[config.mk]
export PLATFORM = ihp-sg13g2
export DESIGN_NAME = cla_pipe_adder
export DESIGN_NICKNAME = d
export VERILOG_FILES = /design/src/rtl/cla_pkg.sv /design/src/rtl/cla_group.sv /design/src/rtl/cla_pipe_adder.sv
export SDC_FILE = /design/constraint.sdc
export NUM_CORES = 1
export LEC_CHECK = 0
export BUFFER_PORTS_ARGS = -buffer_cell sg13g2_buf_4
export CAP_MARGIN = 20
export CORE_ASPECT_RATIO = 0.7
export CORE_MARGIN = 24
export CORE_UTILIZATION = 60
export DETAILED_ROUTE_END_ITERATION = 10
export PLACE_DENSITY_LB_ADDON = 0.05
export SYNTH_ARGS = -nofsm -noshare
export SYNTH_HDL_FRONTEND = slang
export SYNTH_SLANG_ARGS = --single-unit
[constraint.sdc]
create_clock -name clk -period 2.9 [get_ports clk]
set_input_delay 0 -clock clk [delete_from_list [all_inputs] [get_ports clk]]
set_output_delay 0 -clock clk [all_outputs]
set_load 0.01 [all_outputs]
[src/rtl/cla_pkg.sv]
// cla_pkg: shared types and elaboration helpers for the pipelined
// carry-lookahead adder.
//   op_t      - ADD / SUB operation select
//   ngroups() - number of lookahead groups for a WIDTH/GROUP pair
//   width_ok()- legal-configuration check used at elaboration
package cla_pkg;

   typedef enum logic {
      ADD = 1'b0,
      SUB = 1'b1
   } op_t;

   function automatic int ngroups(input int width, input int group);
      return width / group;
   endfunction

   // The second level needs at least two groups so that the group carry
   // chain has an interior link; WIDTH must split evenly into groups.
   function automatic bit width_ok(input int width, input int group);
      return (group > 0) && (width % group == 0) && (width / group >= 2);
   endfunction

endpackage

[src/rtl/cla_group.sv]
// cla_group: generalised N-bit carry-lookahead unit.
//   g, p : per-position generate / propagate (active-high)
//   cin  : carry into position 0
//   c    : c[i] = carry out of position i
//   gg   : group generate (carry out with cin=0)
//   gp   : group propagate (all positions propagate)
// Used both per bit-group and as the second level across groups.
module cla_group #(
   parameter int N = 4
) (
   input  logic [N-1:0] g,
   input  logic [N-1:0] p,
   input  logic         cin,
   output logic [N-1:0] c,
   output logic         gg,
   output logic         gp
);

   // Flat sum-of-products lookahead for the carry out of position msb:
   // g[msb] | p[msb]g[msb-1] | ... | p[msb..0]cin.
   function automatic logic lookahead(input logic [N-1:0] gv,
                                      input logic [N-1:0] pv,
                                      input logic         ci,
                                      input int           msb);
      logic acc;
      logic pp;
      acc = 1'b0;
      pp  = 1'b1;
      for (int j = N - 1; j >= 0; j--) begin
         if (j <= msb) begin
            acc = acc | (pp & gv[j]);
            pp  = pp & pv[j];
         end
      end
      return acc | (pp & ci);
   endfunction

   for (genvar i = 0; i < N; i++) begin : g_carry
      assign c[i] = lookahead(g, p, cin, i);
   end

   assign gg = lookahead(g, p, 1'b0, N - 1);
   assign gp = &p;

endmodule

[src/rtl/cla_pipe_adder.sv]
// cla_pipe_adder: two-stage pipelined carry-lookahead adder/subtractor with
// valid/ready handshake and a carry link register for multi-word chains.
//   clk, reset          - clock, synchronous active-high reset
//   in_valid/in_ready   - operation handshake into stage 1
//   a, b, op            - operands and ADD/SUB select
//   chain_in            - take carry-in from the link register
//   chain_out           - write this op's carry-out into the link register
//   out_valid/out_ready - result handshake out of stage 2
//   sum, cout, ovf, zero- registered result and flags
//   link                - current link register value
module cla_pipe_adder
   import cla_pkg::*;
#(
   parameter int WIDTH = 36,
   parameter int GROUP = 4
) (
   input  logic             clk,
   input  logic             reset,
   input  logic             in_valid,
   output logic             in_ready,
   input  logic [WIDTH-1:0] a,
   input  logic [WIDTH-1:0] b,
   input  op_t              op,
   input  logic             chain_in,
   input  logic             chain_out,
   output logic             out_valid,
   input  logic             out_ready,
   output logic [WIDTH-1:0] sum,
   output logic             cout,
   output logic             ovf,
   output logic             zero,
   output logic             link
);

   localparam int NG     = ngroups(WIDTH, GROUP);
   localparam int STAGES = 2;

   if (!width_ok(WIDTH, GROUP)) begin : g_bad_cfg
      $error("cla_pipe_adder: WIDTH must be a multiple of GROUP with at least two groups");
   end

   typedef struct packed {
      logic [WIDTH-1:0] a;
      logic [WIDTH-1:0] b;          // already inverted for SUB
      op_t              op;
      logic             chain_in;
      logic             chain_out;
      logic [NG-1:0]    gg;
      logic [NG-1:0]    gp;
   } s1_t;

   typedef struct packed {
      logic [WIDTH-1:0] sum;
      logic             cout;
      logic             ovf;
      logic             zero;
   } s2_t;

   localparam s2_t S2_RST = '{sum: '0, cout: 1'b0, ovf: 1'b0, zero: 1'b1};

   logic [STAGES:1] vld_pipe;
   s1_t             s1_d, s1_q;
   s2_t             s2_d, s2_q;
   logic            link_q;
   logic            accept, s1_adv;
   logic [WIDTH-1:0] beff;

   // ---------------------------------------------------------------- S1
   // Group generate/propagate from the raw operands; inclusive propagate
   // (a|b) is enough for carries, the sum XOR is rebuilt in S2.
   function automatic logic [1:0] grp_gp(input logic [GROUP-1:0] av,
                                         input logic [GROUP-1:0] bv);
      logic gacc;
      logic pacc;
      gacc = 1'b0;
      pacc = 1'b1;
      for (int k = 0; k < GROUP; k++) begin
         gacc = (av[k] & bv[k]) | ((av[k] | bv[k]) & gacc);
         pacc = pacc & (av[k] | bv[k]);
      end
      return {gacc, pacc};
   endfunction

   assign beff = (op == SUB) ? ~b : b;

   always_comb begin
      s1_d           = '0;
      s1_d.a         = a;
      s1_d.b         = beff;
      s1_d.op        = op;
      s1_d.chain_in  = chain_in;
      s1_d.chain_out = chain_out;
      for (int j = 0; j < NG; j++) begin
         {s1_d.gg[j], s1_d.gp[j]} = grp_gp(a[j*GROUP +: GROUP], beff[j*GROUP +: GROUP]);
      end
   end

   // ---------------------------------------------------------------- S2
   logic             cin2;
   logic [NG-1:0]    gc;
   logic [NG-1:0]    cchain;
   logic [WIDTH-1:0] bg, bp, bc, cbit;
   logic             lvl2_gg_unused, lvl2_gp_unused;
   logic [NG-1:0]    grp_gg_unused, grp_gp_unused;

   // Link is already updated by a chained predecessor: it left S1 at least
   // one edge before this op can.
   assign cin2   = s1_q.chain_in ? link_q : (s1_q.op == SUB);
   assign bg     = s1_q.a & s1_q.b;
   assign bp     = s1_q.a | s1_q.b;
   assign cchain = {gc[NG-2:0], cin2};   // carry into each group
   assign cbit   = {bc[WIDTH-2:0], cin2}; // carry into each bit

   cla_group #(.N(NG)) u_lvl2 (
      .g   (s1_q.gg),
      .p   (s1_q.gp),
      .cin (cin2),
      .c   (gc),
      .gg  (lvl2_gg_unused),
      .gp  (lvl2_gp_unused)
   );

   for (genvar j = 0; j < NG; j++) begin : g_grp
      cla_group #(.N(GROUP)) u_grp (
         .g   (bg[j*GROUP +: GROUP]),
         .p   (bp[j*GROUP +: GROUP]),
         .cin (cchain[j]),
         .c   (bc[j*GROUP +: GROUP]),
         .gg  (grp_gg_unused[j]),
         .gp  (grp_gp_unused[j])
      );
   end

   always_comb begin
      s2_d      = S2_RST;
      s2_d.sum  = s1_q.a ^ s1_q.b ^ cbit;
      s2_d.cout = gc[NG-1];
      s2_d.ovf  = cbit[WIDTH-1] ^ bc[WIDTH-1];
      s2_d.zero = ~|s2_d.sum;
   end

   // --------------------------------------------------------- handshake
   assign s1_adv   = vld_pipe[1] & (~vld_pipe[2] | out_ready);
   assign in_ready = ~vld_pipe[1] | s1_adv;
   assign accept   = in_valid & in_ready;

   always_ff @(posedge clk) begin
      if (reset) begin
         vld_pipe <= '0;
         s1_q     <= '0;
         s2_q     <= S2_RST;
         link_q   <= 1'b0;
      end else begin
         if (accept) s1_q <= s1_d;
         if (s1_adv) begin
            s2_q <= s2_d;
            if (s1_q.chain_out) link_q <= s2_d.cout;
         end
         vld_pipe[1] <= accept | (vld_pipe[1] & ~s1_adv);
         vld_pipe[2] <= s1_adv | (vld_pipe[2] & ~out_ready);
      end
   end

   assign out_valid = vld_pipe[2];
   assign sum       = s2_q.sum;
   assign cout      = s2_q.cout;
   assign ovf       = s2_q.ovf;
   assign zero      = s2_q.zero;
   assign link      = link_q;

endmodule

[ihp-sg13g2_excerpts/config.mk]
# From ihp-sg13g2/config.mk (excerpt)
# A value set with ?= is a default, which the design's own settings replace.
export DONT_USE_CELLS += \
sg13g2_lgcp_1 \
sg13g2_sighold \
sg13g2_slgcp_1 \
sg13g2_dfrbp_2
export IO_PLACER_V ?= Metal2
export IO_PLACER_H ?= Metal3
export CORE_MARGIN ?= 17.5
export PLACE_DENSITY ?= 0.65
export MIN_ROUTING_LAYER    ?= Metal2
export MAX_ROUTING_LAYER    ?= Metal5
[ihp-sg13g2_excerpts/tech.lef]
# From ihp-sg13g2/lef/sg13g2_tech.lef (excerpt)
LAYER Metal1
  TYPE ROUTING ;
  DIRECTION HORIZONTAL ;
  PITCH 0.42 ;
  WIDTH 0.16 ;
END Metal1
LAYER Metal2
  TYPE ROUTING ;
  DIRECTION VERTICAL ;
  PITCH 0.48 ;
  WIDTH 0.20 ;
END Metal2
LAYER Metal3
  TYPE ROUTING ;
  DIRECTION HORIZONTAL ;
  PITCH 0.42 ;
  WIDTH 0.20 ;
END Metal3
LAYER Metal4
  TYPE ROUTING ;
  DIRECTION VERTICAL ;
  PITCH 0.48 ;
  WIDTH 0.20 ;
END Metal4
LAYER Metal5
  TYPE ROUTING ;
  DIRECTION HORIZONTAL ;
  PITCH 0.42 ;
  WIDTH 0.20 ;
END Metal5
# From ihp-sg13g2/lef/sg13g2_stdcell.lef (excerpt)
SITE CoreSite
  CLASS CORE ;
  SIZE 0.48 BY 3.78 ;
END CoreSite
[ihp-sg13g2_excerpts/setRC.tcl]
# From ihp-sg13g2/setRC.tcl (excerpt)
# kohm/um and pF/um, for estimates until the routed wires are extracted.
set_layer_rc -layer Metal2 -resistance 2.53519E-03 -capacitance 1.69121E-04
set_layer_rc -layer Metal3 -resistance 1.54329E-03 -capacitance 1.82832E-04
set_layer_rc -layer Metal4 -resistance 6.31424E-04 -capacitance 1.66454E-04
set_layer_rc -layer Metal5 -resistance 6.84051E-04 -capacitance 8.57431E-05
set_wire_rc -signal -resistance 2.07259E-03 -capacitance 1.73072E-04
set_wire_rc -clock -resistance 2.48603E-03 -capacitance 1.44812E-04
[ihp-sg13g2_excerpts/cells.lib]
/* Excerpt of the cell library that the flow read, with its values unchanged. Cells: for some kinds
   of gate, the type with the most instances after synthesis (run 1). It also covers part of the
   worst setup path after synthesis (run 1). Delay tables are given for some arcs of that path, cut
   to the rows and columns near its slews and loads. Of an arc's conditions, only those that set its
   delay on the path are kept. Everything else is left out. */
/* ihp-sg13g2/lib/sg13g2_stdcell_typ_1p20V_25C.lib */
library (sg13g2_stdcell_typ_1p20V_25C) {
  delay_model : table_lookup;
  capacitive_load_unit (1,pf);
  leakage_power_unit : "1pW";
  time_unit : "1ns";
  voltage_unit : "1V";
  nom_temperature : 25;
  nom_voltage : 1.2;
  operating_conditions (sg13g2_stdcell_typ_1p20V_25C) {
    process : 1;
    temperature : 25;
    voltage : 1.2;
  }
  lu_table_template (TIMING_DELAY_7x7ds1) {
    variable_1 : input_net_transition;
    variable_2 : total_output_net_capacitance;
  }
  cell (sg13g2_a21oi_1) {
    area : 9.072;
    cell_leakage_power : 114.477;
    pin (Y) {
      direction : "output";
      function : "!((A1*A2)+B1)";
    }
    pin (A1) {
      direction : "input";
      capacitance : 0.00301392;
      rise_capacitance : 0.00298592;
      fall_capacitance : 0.00304192;
    }
    pin (A2) {
      direction : "input";
      capacitance : 0.00304949;
      rise_capacitance : 0.00309582;
      fall_capacitance : 0.00300316;
    }
    pin (B1) {
      direction : "input";
      capacitance : 0.00287829;
      rise_capacitance : 0.0029488;
      fall_capacitance : 0.00280779;
    }
  }
  cell (sg13g2_a221oi_1) {
    area : 14.5152;
    pin (Y) {
      direction : "output";
      function : "!((A1*A2)+(B1*B2)+C1)";
      timing () {
        related_pin : "B1";
        timing_sense : negative_unate;
        timing_type : combinational;
        when : "(A1 * !A2 * B2 * !C1)";
        cell_rise (TIMING_DELAY_7x7ds1) {
          index_1 ("0.0186, 0.0966");
          index_2 ("0.001, 0.0234, 0.039");
          values ( \
            "0.0954356, 0.296232, 0.433787", \
            "0.122105, 0.32595, 0.464102" \
          );
        }
      }
    }
    pin (A1) {
      direction : "input";
      capacitance : 0.00296655;
      rise_capacitance : 0.00294125;
      fall_capacitance : 0.00299185;
    }
    pin (A2) {
      direction : "input";
      capacitance : 0.00300247;
      rise_capacitance : 0.00305076;
      fall_capacitance : 0.00295419;
    }
    pin (B1) {
      direction : "input";
      capacitance : 0.00292453;
      rise_capacitance : 0.00291621;
      fall_capacitance : 0.00293285;
    }
    pin (B2) {
      direction : "input";
      capacitance : 0.00302059;
      rise_capacitance : 0.00308525;
      fall_capacitance : 0.00295594;
    }
    pin (C1) {
      direction : "input";
      capacitance : 0.0028559;
      rise_capacitance : 0.00293337;
      fall_capacitance : 0.00277843;
    }
  }
  cell (sg13g2_buf_16) {
    area : 45.36;
    pin (X) {
      direction : "output";
      function : "A";
      timing () {
        related_pin : "A";
        timing_sense : positive_unate;
        timing_type : combinational;
        cell_fall (TIMING_DELAY_7x7ds1) {
          index_1 ("0.0186, 0.0966, 0.174");
          index_2 ("0.001, 0.3744");
          values ( \
            "0.0631229, 0.12956", \
            "0.100157, 0.167888", \
            "0.124746, 0.194519" \
          );
        }
      }
    }
    pin (A) {
      direction : "input";
      capacitance : 0.0170499;
      rise_capacitance : 0.0173358;
      fall_capacitance : 0.016764;
    }
  }
  cell (sg13g2_nand2_1) {
    area : 7.2576;
    cell_leakage_power : 81.2456;
    pin (Y) {
      direction : "output";
      function : "!(A*B)";
    }
    pin (A) {
      direction : "input";
      capacitance : 0.00288593;
      rise_capacitance : 0.00292764;
      fall_capacitance : 0.00284422;
    }
    pin (B) {
      direction : "input";
      capacitance : 0.00297812;
      rise_capacitance : 0.00309603;
      fall_capacitance : 0.0028602;
    }
  }
  cell (sg13g2_nand2_2) {
    area : 10.8864;
    pin (Y) {
      direction : "output";
      function : "!(A*B)";
      timing () {
        related_pin : "B";
        timing_sense : negative_unate;
        timing_type : combinational;
        cell_fall (TIMING_DELAY_7x7ds1) {
          index_1 ("0.0186, 0.0966, 0.174");
          index_2 ("0.001, 0.0468");
          values ( \
            "0.0335398, 0.133185", \
            "0.0573555, 0.170153", \
            "0.0707263, 0.201703" \
          );
        }
      }
    }
    pin (A) {
      direction : "input";
      capacitance : 0.00559162;
      rise_capacitance : 0.00568422;
      fall_capacitance : 0.00549903;
    }
    pin (B) {
      direction : "input";
      capacitance : 0.00571313;
      rise_capacitance : 0.00595231;
      fall_capacitance : 0.00547395;
    }
  }
  cell (sg13g2_nor2_1) {
    area : 7.2576;
    cell_leakage_power : 82.9235;
    pin (Y) {
      direction : "output";
      function : "!(A+B)";
    }
    pin (A) {
      direction : "input";
      capacitance : 0.00304068;
      rise_capacitance : 0.00301218;
      fall_capacitance : 0.00306918;
    }
    pin (B) {
      direction : "input";
      capacitance : 0.00291906;
      rise_capacitance : 0.00299277;
      fall_capacitance : 0.00284534;
    }
  }
  cell (sg13g2_o21ai_1) {
    area : 9.072;
    pin (Y) {
      direction : "output";
      function : "!((A1+A2)*B1)";
      timing () {
        related_pin : "A2";
        timing_sense : negative_unate;
        timing_type : combinational;
        cell_rise (TIMING_DELAY_7x7ds1) {
          index_1 ("0.0186, 0.0966");
          index_2 ("0.001, 0.0234");
          values ( \
            "0.0584838, 0.216364", \
            "0.0878974, 0.251992" \
          );
        }
      }
    }
    pin (A1) {
      direction : "input";
      capacitance : 0.00337155;
      rise_capacitance : 0.00346418;
      fall_capacitance : 0.00327892;
    }
    pin (A2) {
      direction : "input";
      capacitance : 0.0033406;
      rise_capacitance : 0.00352754;
      fall_capacitance : 0.00315366;
    }
    pin (B1) {
      direction : "input";
      capacitance : 0.00320963;
      rise_capacitance : 0.00329962;
      fall_capacitance : 0.00311964;
    }
  }
  cell (sg13g2_or4_1) {
    area : 14.5152;
    pin (X) {
      direction : "output";
      function : "(A+B+C+D)";
      timing () {
        related_pin : "A";
        timing_sense : positive_unate;
        timing_type : combinational;
        cell_fall (TIMING_DELAY_7x7ds1) {
          index_1 ("0.0186, 0.0966");
          index_2 ("0.001, 0.0234");
          values ( \
            "0.186325, 0.273292", \
            "0.21251, 0.299456" \
          );
        }
      }
    }
    pin (A) {
      direction : "input";
      capacitance : 0.00258785;
      rise_capacitance : 0.00260102;
      fall_capacitance : 0.00257468;
    }
    pin (B) {
      direction : "input";
      capacitance : 0.00249715;
      rise_capacitance : 0.00253225;
      fall_capacitance : 0.00246206;
    }
    pin (C) {
      direction : "input";
      capacitance : 0.00246439;
      rise_capacitance : 0.00251537;
      fall_capacitance : 0.00241342;
    }
    pin (D) {
      direction : "input";
      capacitance : 0.00238229;
      rise_capacitance : 0.00248657;
      fall_capacitance : 0.00227801;
    }
  }
  cell (sg13g2_xnor2_1) {
    area : 14.5152;
    pin (Y) {
      direction : "output";
      function : "!(A^B)";
      timing () {
        related_pin : "A";
        timing_sense : positive_unate;
        timing_type : combinational;
        when : "B";
        cell_fall (TIMING_DELAY_7x7ds1) {
          index_1 ("0.0186, 0.0966");
          index_2 ("0.001, 0.0234, 0.039");
          values ( \
            "0.071193, 0.16795, 0.232227", \
            "0.106734, 0.203694, 0.26812" \
          );
        }
      }
    }
    pin (A) {
      direction : "input";
      capacitance : 0.00562179;
      rise_capacitance : 0.00565498;
      fall_capacitance : 0.0055886;
    }
    pin (B) {
      direction : "input";
      capacitance : 0.00508831;
      rise_capacitance : 0.00510961;
      fall_capacitance : 0.00506701;
    }
  }
}
* Word level (Yosys, flattened, before mapping)
Index checks and enable logic that the tools add are counted.
** Word-level totals
- Output and inout port bits :: 42
- Register bits :: 135
- Input port bits :: 79
** Cells by class
- Muxes and demuxes :: 2
- Reductions and logical operators :: 3
- Bitwise gates (word level) :: 531
** Operators with widths (count)
- bitwise AND 1 bit :: 319
- bitwise OR 1 bit :: 202
- XOR 36 bit :: 2
- bitwise AND 36 bit :: 1
- two-way mux 36 bit :: 1
- inverter 36 bit :: 1
- bitwise OR 36 bit :: 1
- OR reduction 36 bit :: 1
- inverter 1 bit :: 4
- AND reduction 2 bit :: 1
- logical NOT 1 bit :: 1
- two-way mux 1 bit :: 1
- XOR 1 bit :: 1

* Depth between registers and ports, before layout
Gate-level depths: netlist (run 1).
- Depth after elaboration :: 14
- Gate-level depth with buffers :: 13
- Mapped depth without buffers :: 10

* By module
From an unflattened synthesis (run 1), not the netlist that was laid out.
** Unflattened totals
- Cells, all modules :: 1073
- Area, all modules :: 15865.6 um2
** By module, submodules not included
- cla_pipe_adder :: times used 1, area each 14570.2 um2, cells an instance 950, sequential area each 6613.5 um2
- cla_group at g_grp[0].u_grp ... :: times used 9, area each 101.6 um2, cells an instance 9, sequential area each 0.0 um2
- cla_group at u_lvl2 :: times used 1, area each 381.0 um2, cells an instance 42, sequential area each 0.0 um2

* Worst setup path after synthesis (run 1)
OpenSTA, ideal clock, no wires.
- Path kind :: register -> register
- Start :: register s1_q[1] (netlist bit)
- End :: register s2_q (netlist bit zero)
- Buffers on the path :: 1
- Clock period less this slack :: 1.821 ns
- Setup slack :: 1.079 ns
- Arrival time :: 1.694 ns
- Stages on the path, launching flop included :: 12
- Library setup time :: 0.127 ns
- Cells stage by stage :: dfrbpq_1 buf_16 a21o_2 a221oi_1 a221oi_1 a21o_2 o21ai_1 nand2_2 xnor2_1 or4_1 or4_1 o21ai_1
** On the way
- Word-level cells in the longest chain between the ends :: 9
- Elaborated cells between the ends (all ways) :: 98
** RTL lines
- start: declaration :: RTL line cla_pipe_adder.sv:62 : s1_t s1_d, s1_q;
- start signal: assignment :: RTL line cla_pipe_adder.sv:150 : s1_q <= '0;
- start signal: assignment :: RTL line cla_pipe_adder.sv:154 : if (accept) s1_q <= s1_d;
- bitwise AND 1 bit :: RTL line cla_group.sv:32 : pp = pp & pv[j];
- bitwise AND 1 bit (on tied branches) :: RTL line cla_group.sv:31, cla_group.sv:32
- bitwise OR 1 bit or bitwise AND 1 bit (tied branches) :: RTL line cla_group.sv:31, cla_group.sv:35
- bitwise OR 1 bit :: RTL line cla_group.sv:35 : return acc | (pp & ci);
- bitwise AND 1 bit :: RTL line cla_group.sv:35
- bitwise OR 1 bit :: RTL line cla_group.sv:35
- XOR 36 bit (*) :: RTL line cla_pipe_adder.sv:136 : s2_d.sum = s1_q.a ^ s1_q.b ^ cbit;
- OR reduction 36 bit (*) :: RTL line cla_pipe_adder.sv:139 : s2_d.zero = ~|s2_d.sum;
- logical NOT 1 bit (*) :: RTL line cla_pipe_adder.sv:139
- end signal: assignment :: RTL line cla_pipe_adder.sv:151 : s2_q <= S2_RST;
- end signal: assignment :: RTL line cla_pipe_adder.sv:156 : s2_q <= s2_d;
- end: declaration :: RTL line cla_pipe_adder.sv:63 : s2_t s2_d, s2_q;
Mark *: on every way between the ends. The rest lies on a longest branch, timed or not.
A chain may end at the register's enable or synchronous reset.

* Final worst setup path (run 1)
- Start :: register s1_q[19] (netlist bit)
- End :: register s2_q (netlist bit zero)
** On the way
- Word-level cells in the longest chain between the ends :: 8
- Elaborated cells between the ends (all ways) :: 90
** RTL lines
- two-way mux 1 bit (*) :: RTL line cla_pipe_adder.sv:108 : assign cin2 = s1_q.chain_in ? link_q : (s1_q.op == SUB);
- bitwise AND 1 bit :: RTL line cla_group.sv:35
- bitwise OR 1 bit :: RTL line cla_group.sv:35
- bitwise AND 1 bit :: RTL line cla_group.sv:35
- bitwise OR 1 bit :: RTL line cla_group.sv:35
- XOR 36 bit (*) :: RTL line cla_pipe_adder.sv:136
- OR reduction 36 bit (*) :: RTL line cla_pipe_adder.sv:139
- logical NOT 1 bit (*) :: RTL line cla_pipe_adder.sv:139
Marked as above.

* Cells and area after synthesis (run 1), for the excerpt's cell types
** Instances and area
- nor2_1 :: count 192, total area 1393.5 um2
- nand2_1 :: count 139, total area 1008.8 um2
- a21oi_1 :: count 138, total area 1251.9 um2
- o21ai_1 :: count 77, total area 698.5 um2
- xnor2_1 :: count 55, total area 798.3 um2
- a221oi_1 :: count 27, total area 391.9 um2
- or4_1 :: count 5, total area 72.6 um2
- buf_16 :: count 2, total area 90.7 um2
- nand2_2 :: count 1, total area 10.9 um2
- types not in the excerpt (29) :: count 560, total area 10808.0 um2
- all cells :: count 1196, total area 16525.2 um2

* Worst setup path after synthesis (run 1), arc by arc
OpenSTA, ideal clock, no wires.
** Start of the path
- Path kind :: register -> register
- Clock arrival at the launching flip-flop :: 0.0000 ns
** Arcs
- dfrbpq_1 :: pins CLK->Q, edges rise->fall, input transition 0.0000 ns, load 0.0168 pF, cell delay 0.1839 ns
- buf_16 :: pins A->X, edges fall->fall, input transition 0.0597 ns, load 0.0212 pF, cell delay 0.0863 ns
- a21o_2 :: pins A2->X, edges fall->fall, input transition 0.0214 ns, load 0.0088 pF, cell delay 0.1400 ns
- a221oi_1 :: pins B1->Y, edges fall->rise, input transition 0.0395 ns, load 0.0149 pF, cell delay 0.2281 ns
- a221oi_1 :: pins B2->Y, edges rise->fall, input transition 0.2530 ns, load 0.0027 pF, cell delay 0.1248 ns
- a21o_2 :: pins B1->X, edges fall->fall, input transition 0.0848 ns, load 0.0116 pF, cell delay 0.1627 ns
- o21ai_1 :: pins A2->Y, edges fall->rise, input transition 0.0439 ns, load 0.0091 pF, cell delay 0.1256 ns
- nand2_2 :: pins B->Y, edges rise->fall, input transition 0.1271 ns, load 0.0085 pF, cell delay 0.0822 ns
- xnor2_1 :: pins A->Y, edges fall->fall, input transition 0.0490 ns, load 0.0054 pF, cell delay 0.1042 ns
- or4_1 :: pins A->X, edges fall->fall, input transition 0.0546 ns, load 0.0024 pF, cell delay 0.2039 ns
- or4_1 :: pins C->X, edges fall->fall, input transition 0.0402 ns, load 0.0032 pF, cell delay 0.1817 ns
- o21ai_1 :: pins A2->Y, edges fall->rise, input transition 0.0426 ns, load 0.0014 pF, cell delay 0.0705 ns
** End of the path
- Arrival time :: 1.6939 ns
- Data required time :: 2.7730 ns
- Setup slack :: 1.0791 ns

==> results of run 1 <==
-- cell type report --
class                   instances  area (sq um)  area share, %
inverters                      34           185          0.850
clock inverters                 7          38.1          0.175
multi-input cells             928          8860           40.7
clock buffers                  49          1500           6.91
tie cells                     135           980           4.50
flip-flops and latches        135          6610           30.4
repair buffers                274          3590           16.5
-- layer usage --
layer	track usage (%)	part of all wire [%]	vias up
Metal3	19.4	48	264
Metal2	26.9	49	4302
Metal4	0.0871	3.4	8
Metal5	0	0.15	-
Metal1	-	-	4735
-- flip-flops by register name (all words and copies together) (netlist names) --
signal,cells
s1_q,93
link,1
sum,36
vld_pipe,2
zero,1
cout,1
ovf,1
-- final timing paths --
path         startpoint       to
max            s1_q[19]     zero
min               reset   sum[9]
max reg2reg    s1_q[19]     zero
min reg2reg     sum[23]  sum[23]
-- placed cells by master (no fill, tap or decap), drive strengths merged --
| cell type | count |
|---|---|
| nand2 | 140 |
| and3 | 12 |
| or2 | 16 |
| buf | 243 |
| tiehi | 135 |
| or3 | 4 |
| and2 | 23 |
| nor2b | 9 |
| nor3 | 88 |
| nand3 | 15 |
| o21ai | 77 |
| a22oi | 9 |
| nor2 | 192 |
| a221oi | 27 |
| dlygate4sd3 | 80 |
| or4 | 5 |
| xor2 | 51 |
| dfrbpq | 135 |
| a21oi | 139 |
| nor4 | 15 |
| xnor2 | 55 |
| nand4 | 4 |
| a21o | 17 |
| inv | 41 |
| mux2 | 6 |
| and4 | 2 |
| nand3b | 5 |
| nand2b | 17 |
-- per-stage QoR --
stage          total power, W  hold WS [ps]  setup slack (ps)  cells
2_1_floorplan         0.00322           103              1080   1330
3_3_place_gp          0.00345           167               724   1426
5_1_grt               0.00607           175               444   1562
6_report              0.00588           193               622   1562
4_1_cts               0.00587           147               665   1562
3_5_place_dp          0.00347           168               689   1426
-- worst register-to-register path: cells and delay by family, from the launching register on --
family	cells	stage delay, ps
AO/OA/AOI/OAI	5	920
AND/OR/NAND/NOR	3	510
multiplexers	2	370
flip-flops	1	180
buffers and inverters	1	170
-- synth_stat cells --
library cell and instances:
nor3_1 86, a21oi_1 138, and3_1 12, a21oi_2 1, buf_4 2, and4_2 1, a221oi_1 27, nor2b_1 9
a21o_2 2, buf_2 6, a21o_1 15, and2_1 23, mux2_1 5, a22oi_1 9, nand3b_1 5, buf_8 3
dfrbpq_1 135, nor3_2 2, xnor2_1 55, nand3_1 15, nor4_1 15, nor2_1 192, nand2_2 1, or2_1 16
inv_1 34, xor2_1 51, and4_1 1, mux2_2 1, tiehi 1, buf_1 85, or3_1 4, nand2_1 139
nand2b_2 1, buf_16 2, o21ai_1 77, nand2b_1 16, or4_1 5, nand4_1 4
-- cells by family (layout without fill, tap and decap cells) --
logic type / after synthesis / count (layout) / synth area share (%)
buffers and inverters: 132 / 364 / 6.34
other: 1 / 135 / 0.0439
AO/OA/AOI/OAI: 269 / 269 / 16.2
AND/OR/NAND/NOR: 547 / 547 / 27.4
XOR/XNOR: 106 / 106 / 9.31
flip-flops: 135 / 135 / 40.0
multiplexers: 6 / 6 / 0.670
-- power breakdown --
part | switching (W) | internal (W) | total [W]
clock network | 0.000696 | 0.00164 | 0.00234
logic | 0.000424 | 0.000360 | 0.000784
registers | 0.0000942 | 0.00267 | 0.00276
==> results.txt, run 1 <==
RSZ-0062 raised after global routing: false
post-synth top area share: 40.0%
routed wl Metal3: 18.9 mm
Port Buf Inserts: 120
period utilization: 78.6%
leakage power: 497 nW
Hold Crit Class: input port to register
Synth-to-Final Area Change: 31.7%
DPL Wire Length: 30.0 mm
final setup fails: 0
GR Util All Layers: 11.4%
crit path max fanout: 8
final WL: 39.7 mm
post-CTS setup buffers: 0
critical path's slowest cell: a221oi_1
CP peak stage delay: 250 ps
Core Rows: 36
Vias/cell: 5.96
ranking of synthesized cells by area: dfrbpq_1, nor2_1, a21oi_1
DRT Pass-1 Iters: 5
fin nets: 1636
CTS tree: done
crit path buf inv count: 1
post-layout util: 80.7%
routed via count: 9309
critical path class: register to register
CP required: 3140 ps
Setup crit end kind: register
Crit path depth: 11
Final Cell Area: 21800 sq um
CTS buffer count: 49
core area: 27000 sq um
Fin. Hold Viols: 0
antenna cells: 0
worst hold stages: 3
I/O pins: 121
R2R depth: 11
Max VDD drop: 5.35 mV
initial antenna violation count: 0
H-tree level count: 5
Synth Warn #: 1
Synth Register Bits: 135
first-pass GRT wire length: 62.1 mm
post-route minimum period: 2280 ps
pin count of the biggest net entering global routing: 17
Resized Gates After CTS: 0
most frequent CP cell: o21ai_1
Initial Utilization: 61.3%
MaxCap Viol Count: 0
Clock Latency Late Sink: 370 ps
grt ovf: 0
Yosys top cell by area: dfrbpq_1
Max Buffers Root-to-Sink: 3
crit path cell chain: mux2_2, buf_1, nand2b_2, a221oi_1, a21oi_1, o21ai_1, nor2_1, mux2_1, o21ai_1, or4_1, o21ai_1
share of layout cells above drive strength 1: 11.5%
CP Launch Type: register
DRT antenna net count: 0
initial DRC count: 626
chip height: 187 microns
skew final: 10.1 ps
mapped cell area: 16500 sq um
Setup TNS Final: 0 ps
GP Congestion: 0.538
die span in x: 246 microns
number of global-route vias before repair: 9462
outcome: finished, violations left
CP Data Arrival Time: 2520 ps
max frequency: 439 MHz
CTS root buffer: buf_8
failing checks: max-fanout violations
hold buffers post-CTS: 80
critical path's top delay family: compound AO/OA/AOI/OAI gates
pins over their fanout limit: 1
Final Max Tran Viols: 0
post-synthesis sequential area ratio: 40.0%
Routed Metal4 length: 1.35 mm
die footprint: 46000 sq um
syn avg cell area: 13.8 sq um
# clock sinks: 135
Slew @ Worst Pin: 468 ps
clk slew on worst S/H paths: 30 ps
max_slew headroom: 81.4%
# DRC: 0
Worst R2R Setup Slack: 620 ps
TAP cells: 0
library cells used by synthesis: 38
PD cells: 270 nW/um^2
Gate Count Post-Synth: 1196
wire length on Metal2: 19.4 mm
WL per Instance: 25.4 microns
DP Area: 18900 sq um
Filler cells: 1082
Note: power is estimated with default switching activity, not from simulation.
==> run 2: changes to the inputs <==
--- a/config.mk
+++ b/config.mk
@@ -9,7 +9,7 @@
 export CAP_MARGIN = 20
 export CORE_ASPECT_RATIO = 0.7
 export CORE_MARGIN = 24
-export CORE_UTILIZATION = 60
+export CORE_UTILIZATION = 54
 export DETAILED_ROUTE_END_ITERATION = 10
 export PLACE_DENSITY_LB_ADDON = 0.05
 export SYNTH_ARGS = -nofsm -noshare
==> constraint.sdc (replaced) <==
create_clock -name clk -period 1.9 [get_ports clk]
set_input_delay 0 -clock clk [delete_from_list [all_inputs] [get_ports clk]]
set_output_delay 0 -clock clk [all_outputs]
set_load 0.01 [all_outputs]
==> results.txt, run 2 (synthesis results as in run 1) <==
outcome: finished, violations left (unchanged)
failing checks: max-fanout violations, negative setup slack (was max-fanout violations)
most common cell after layout, fill and taps aside: nor2_1 (unchanged)
wire length on Metal2: 20.1 mm (was 19.4 mm)
CP Data Arrival Time: 2190 ps (was 2520 ps)
CP required: 2150 ps (was 3140 ps)
R2R depth: 12 (was 11)
crit path max fanout: 7 (was 8)
TAP cells: 0 (unchanged)
# clock sinks: 135 (unchanged)
Routed Metal4 length: 1.18 mm (was 1.35 mm)
post-route minimum period: 1940 ps (was 2280 ps)
RSZ-0062 raised after global routing: true (was false)
WL per Instance: 25.1 microns (was 25.4 microns)
initial DRC count: 586 (was 626)
clk slew on worst S/H paths: 30 ps (about the same)
end of the critical path: zero (unchanged)
Vias/cell: 5.70 (was 5.96)
Sequential Area: 6620 sq um (was 6610 sq um)
Final Max Tran Viols: 0 (unchanged)
GR Util All Layers: 11.0% (was 11.4%)
core area: 30000 sq um (was 27000 sq um)
area of the multi-input gates: 8960 sq um (was 8860 sq um)
Final Worst Setup Slack: -38.2 ps (was 622 ps)
grt ovf: 0 (unchanged)
Setup TNS Final: -56.2 ps (was 0 ps)
Synth-to-Final Area Change: 36.3% (was 31.7%)
pin count of the biggest net entering global routing: 17 (unchanged)
die footprint: 50000 sq um (was 46000 sq um)
register share of total power: 46.3% (was 47.0%)
MaxCap Viol Count: 0 (unchanged)
final WL: 41.2 mm (was 39.7 mm)
Initial Utilization: 55.1% (was 61.3%)
Max VDD drop: 18.3 mV (was 5.35 mV)
fin nets: 1716 (was 1636)
number of global-route vias before repair: 9718 (was 9462)
Slew @ Worst Pin: 313 ps (was 468 ps)
initial antenna violation count: 0 (unchanged)
period utilization: 102% (was 78.6%)
share of layout cells above drive strength 1: 13.2% (was 11.5%)
CP Launch Type: register (unchanged)
max frequency: 516 MHz (was 439 MHz)
sw frac: 20.9% (was 20.6%)
leakage power: 637 nW (was 497 nW)
max_slew headroom: 87.5% (was 81.4%)
Clock Latency Late Sink: 370 ps (about the same)
Hold Crit Class: input port to register (unchanged)
cell-internal power: 0.00719 W (was 0.00467 W)
Reg with most FFs: s1_q (unchanged)
routed via count: 9354 (was 9309)
start point of the critical path: s1_q[19] (unchanged)
skew final: 10.0 ps (was 10.1 ps)
critical register-to-register path endpoint: zero (unchanged)
critical path class: register to register (unchanged)
leading cell types in the layout, fill and taps excluded: nor2_1, nand2_1, tiehi, buf_1, a21oi_1 (was nor2_1, nand2_1, a21oi_1)
DPL Wire Length: 31.2 mm (was 30.0 mm)
Worst R2R Setup Slack: -40 ps (was 620 ps)
chip height: 194 microns (was 187 microns)
# DRC: 0 (unchanged)
CTS root buffer: buf_8 (unchanged)
Net Sw Power: 0.00190 W (was 0.00121 W)
Largest register FFs: 93 (unchanged)
Fin. Hold Viols: 0 (unchanged)
first-pass GRT wire length: 63.6 mm (was 62.1 mm)
DRT antenna net count: 0 (unchanged)
GP Congestion: 0.544 (was 0.538)
antenna cells: 0 (unchanged)
die span in x: 257 microns (was 246 microns)
Clk pwr share: 39.3% (was 39.7%)
PD cells: 404 nW/um^2 (was 270 nW/um^2)
worst r2r src: s1_q[19] (unchanged)
Filler cells: 1343 (was 1082)
I/O pins: 121 (unchanged)
pins over their fanout limit: 1 (unchanged)
H-tree level count: 5 (unchanged)
final setup fails: 2 (was 0)
DRT Pass-1 Iters: 4 (was 5)
CTS buffer count: 49 (unchanged)
Max Buffers Root-to-Sink: 3 (unchanged)
total power: 0.00909 W (was 0.00588 W)
Port Buf Inserts: 120 (unchanged)
Core Rows: 38 (was 36)
Setup crit end kind: register (unchanged)
Comb power frac: 14.3% (was 13.3%)
routed wl Metal3: 19.9 mm (was 18.9 mm)
CTS tree: done (unchanged)
==> run 2: changes by cell type in the layout (fill, tap and decap cells not counted), sizes merged <==
cell,before,now
dlygate4sd3,80,81
buf,243,322
==> run 2: worst min path at each step <==
stage,start,endpoint,slack (ps),depth (start not counted)
2_1_floorplan,in_valid,vld_pipe[1],100,2
3_3_place_gp,chain_out,s1_q[18],180,3
3_5_place_dp,in_valid,vld_pipe[1],180,3
4_1_cts,op,s1_q[53],40,4
5_1_grt,op,s1_q[53],30,4
6_report,op,s1_q[53],60,4
==> run 2: power groups by stage <==
stage	sequential (W)	clock [W]	combinational (W)
final	0.00421	0.00358	0.00130
after global routing	0.00423	0.00373	0.00143
after CTS	0.00421	0.00358	0.00125
after detailed placement	0.00424	0	0.00111
after global placement	0.00423	0	0.00110
after floorplan	0.00418	0	0.000732
==> run 2: cell type report <==
| cell class | instances | area share (%) |
|---|---|---|
| clock inverters | 7 | 0.169 |
| inverters | 34 | 0.822 |
| flip-flops and latches | 135 | 29.4 |
| multi-input cells | 928 | 39.8 |
| clock buffers | 49 | 6.68 |
| tie cells | 135 | 4.35 |
| repair buffers | 354 | 18.8 |
==> run 2: metrics by stage <==
stage	cell area [sq um]	setup slack [ps]	utilization [%]	hold WS [ps]	instances
2_1_floorplan	17500	79.1	-	103	1330
3_5_place_dp	19300	-83.6	64.5	181	1479
6_report	22500	-38.2	75.1	61.0	1642
4_1_cts	22400	-26.5	74.5	41.6	1633
3_3_place_gp	19300	-58.5	64.5	176	1479
5_1_grt	22500	-161	75.1	32.4	1642
==> run 2: worst max-delay path: stages (launching register included) <==
cell and delay, ps:
dfrbpq_2 190, mux2_2 210, nand2b_2 160, a221oi_1 170, buf_2 150, buf_2 100
o21ai_1 80, a21oi_2 90, o21ai_1 110, a221oi_1 180, nand4_1 110, or4_1 180
o21ai_1 80
==> run 2: repair_timing <==
action | CTS | global route
pin swaps | 12 | 36
hold buffers | 81 | 0
endpoints found under the hold margin | 118 | 0
setup buffers | 17 | 11
resized for setup | 7 | 23
setup endpoints to repair | 4 | 10
cloned | 0 | 0
==> run 2: per-layer routing <==
layer / global-route usage (%) / up-vias / part of all wire (%)
Metal1: - / 4901 / -
Metal5: 0 / - / 0.058
Metal4: 0.0536 / 2 / 2.9
Metal3: 19.2 / 213 / 48
Metal2: 25.2 / 4238 / 49
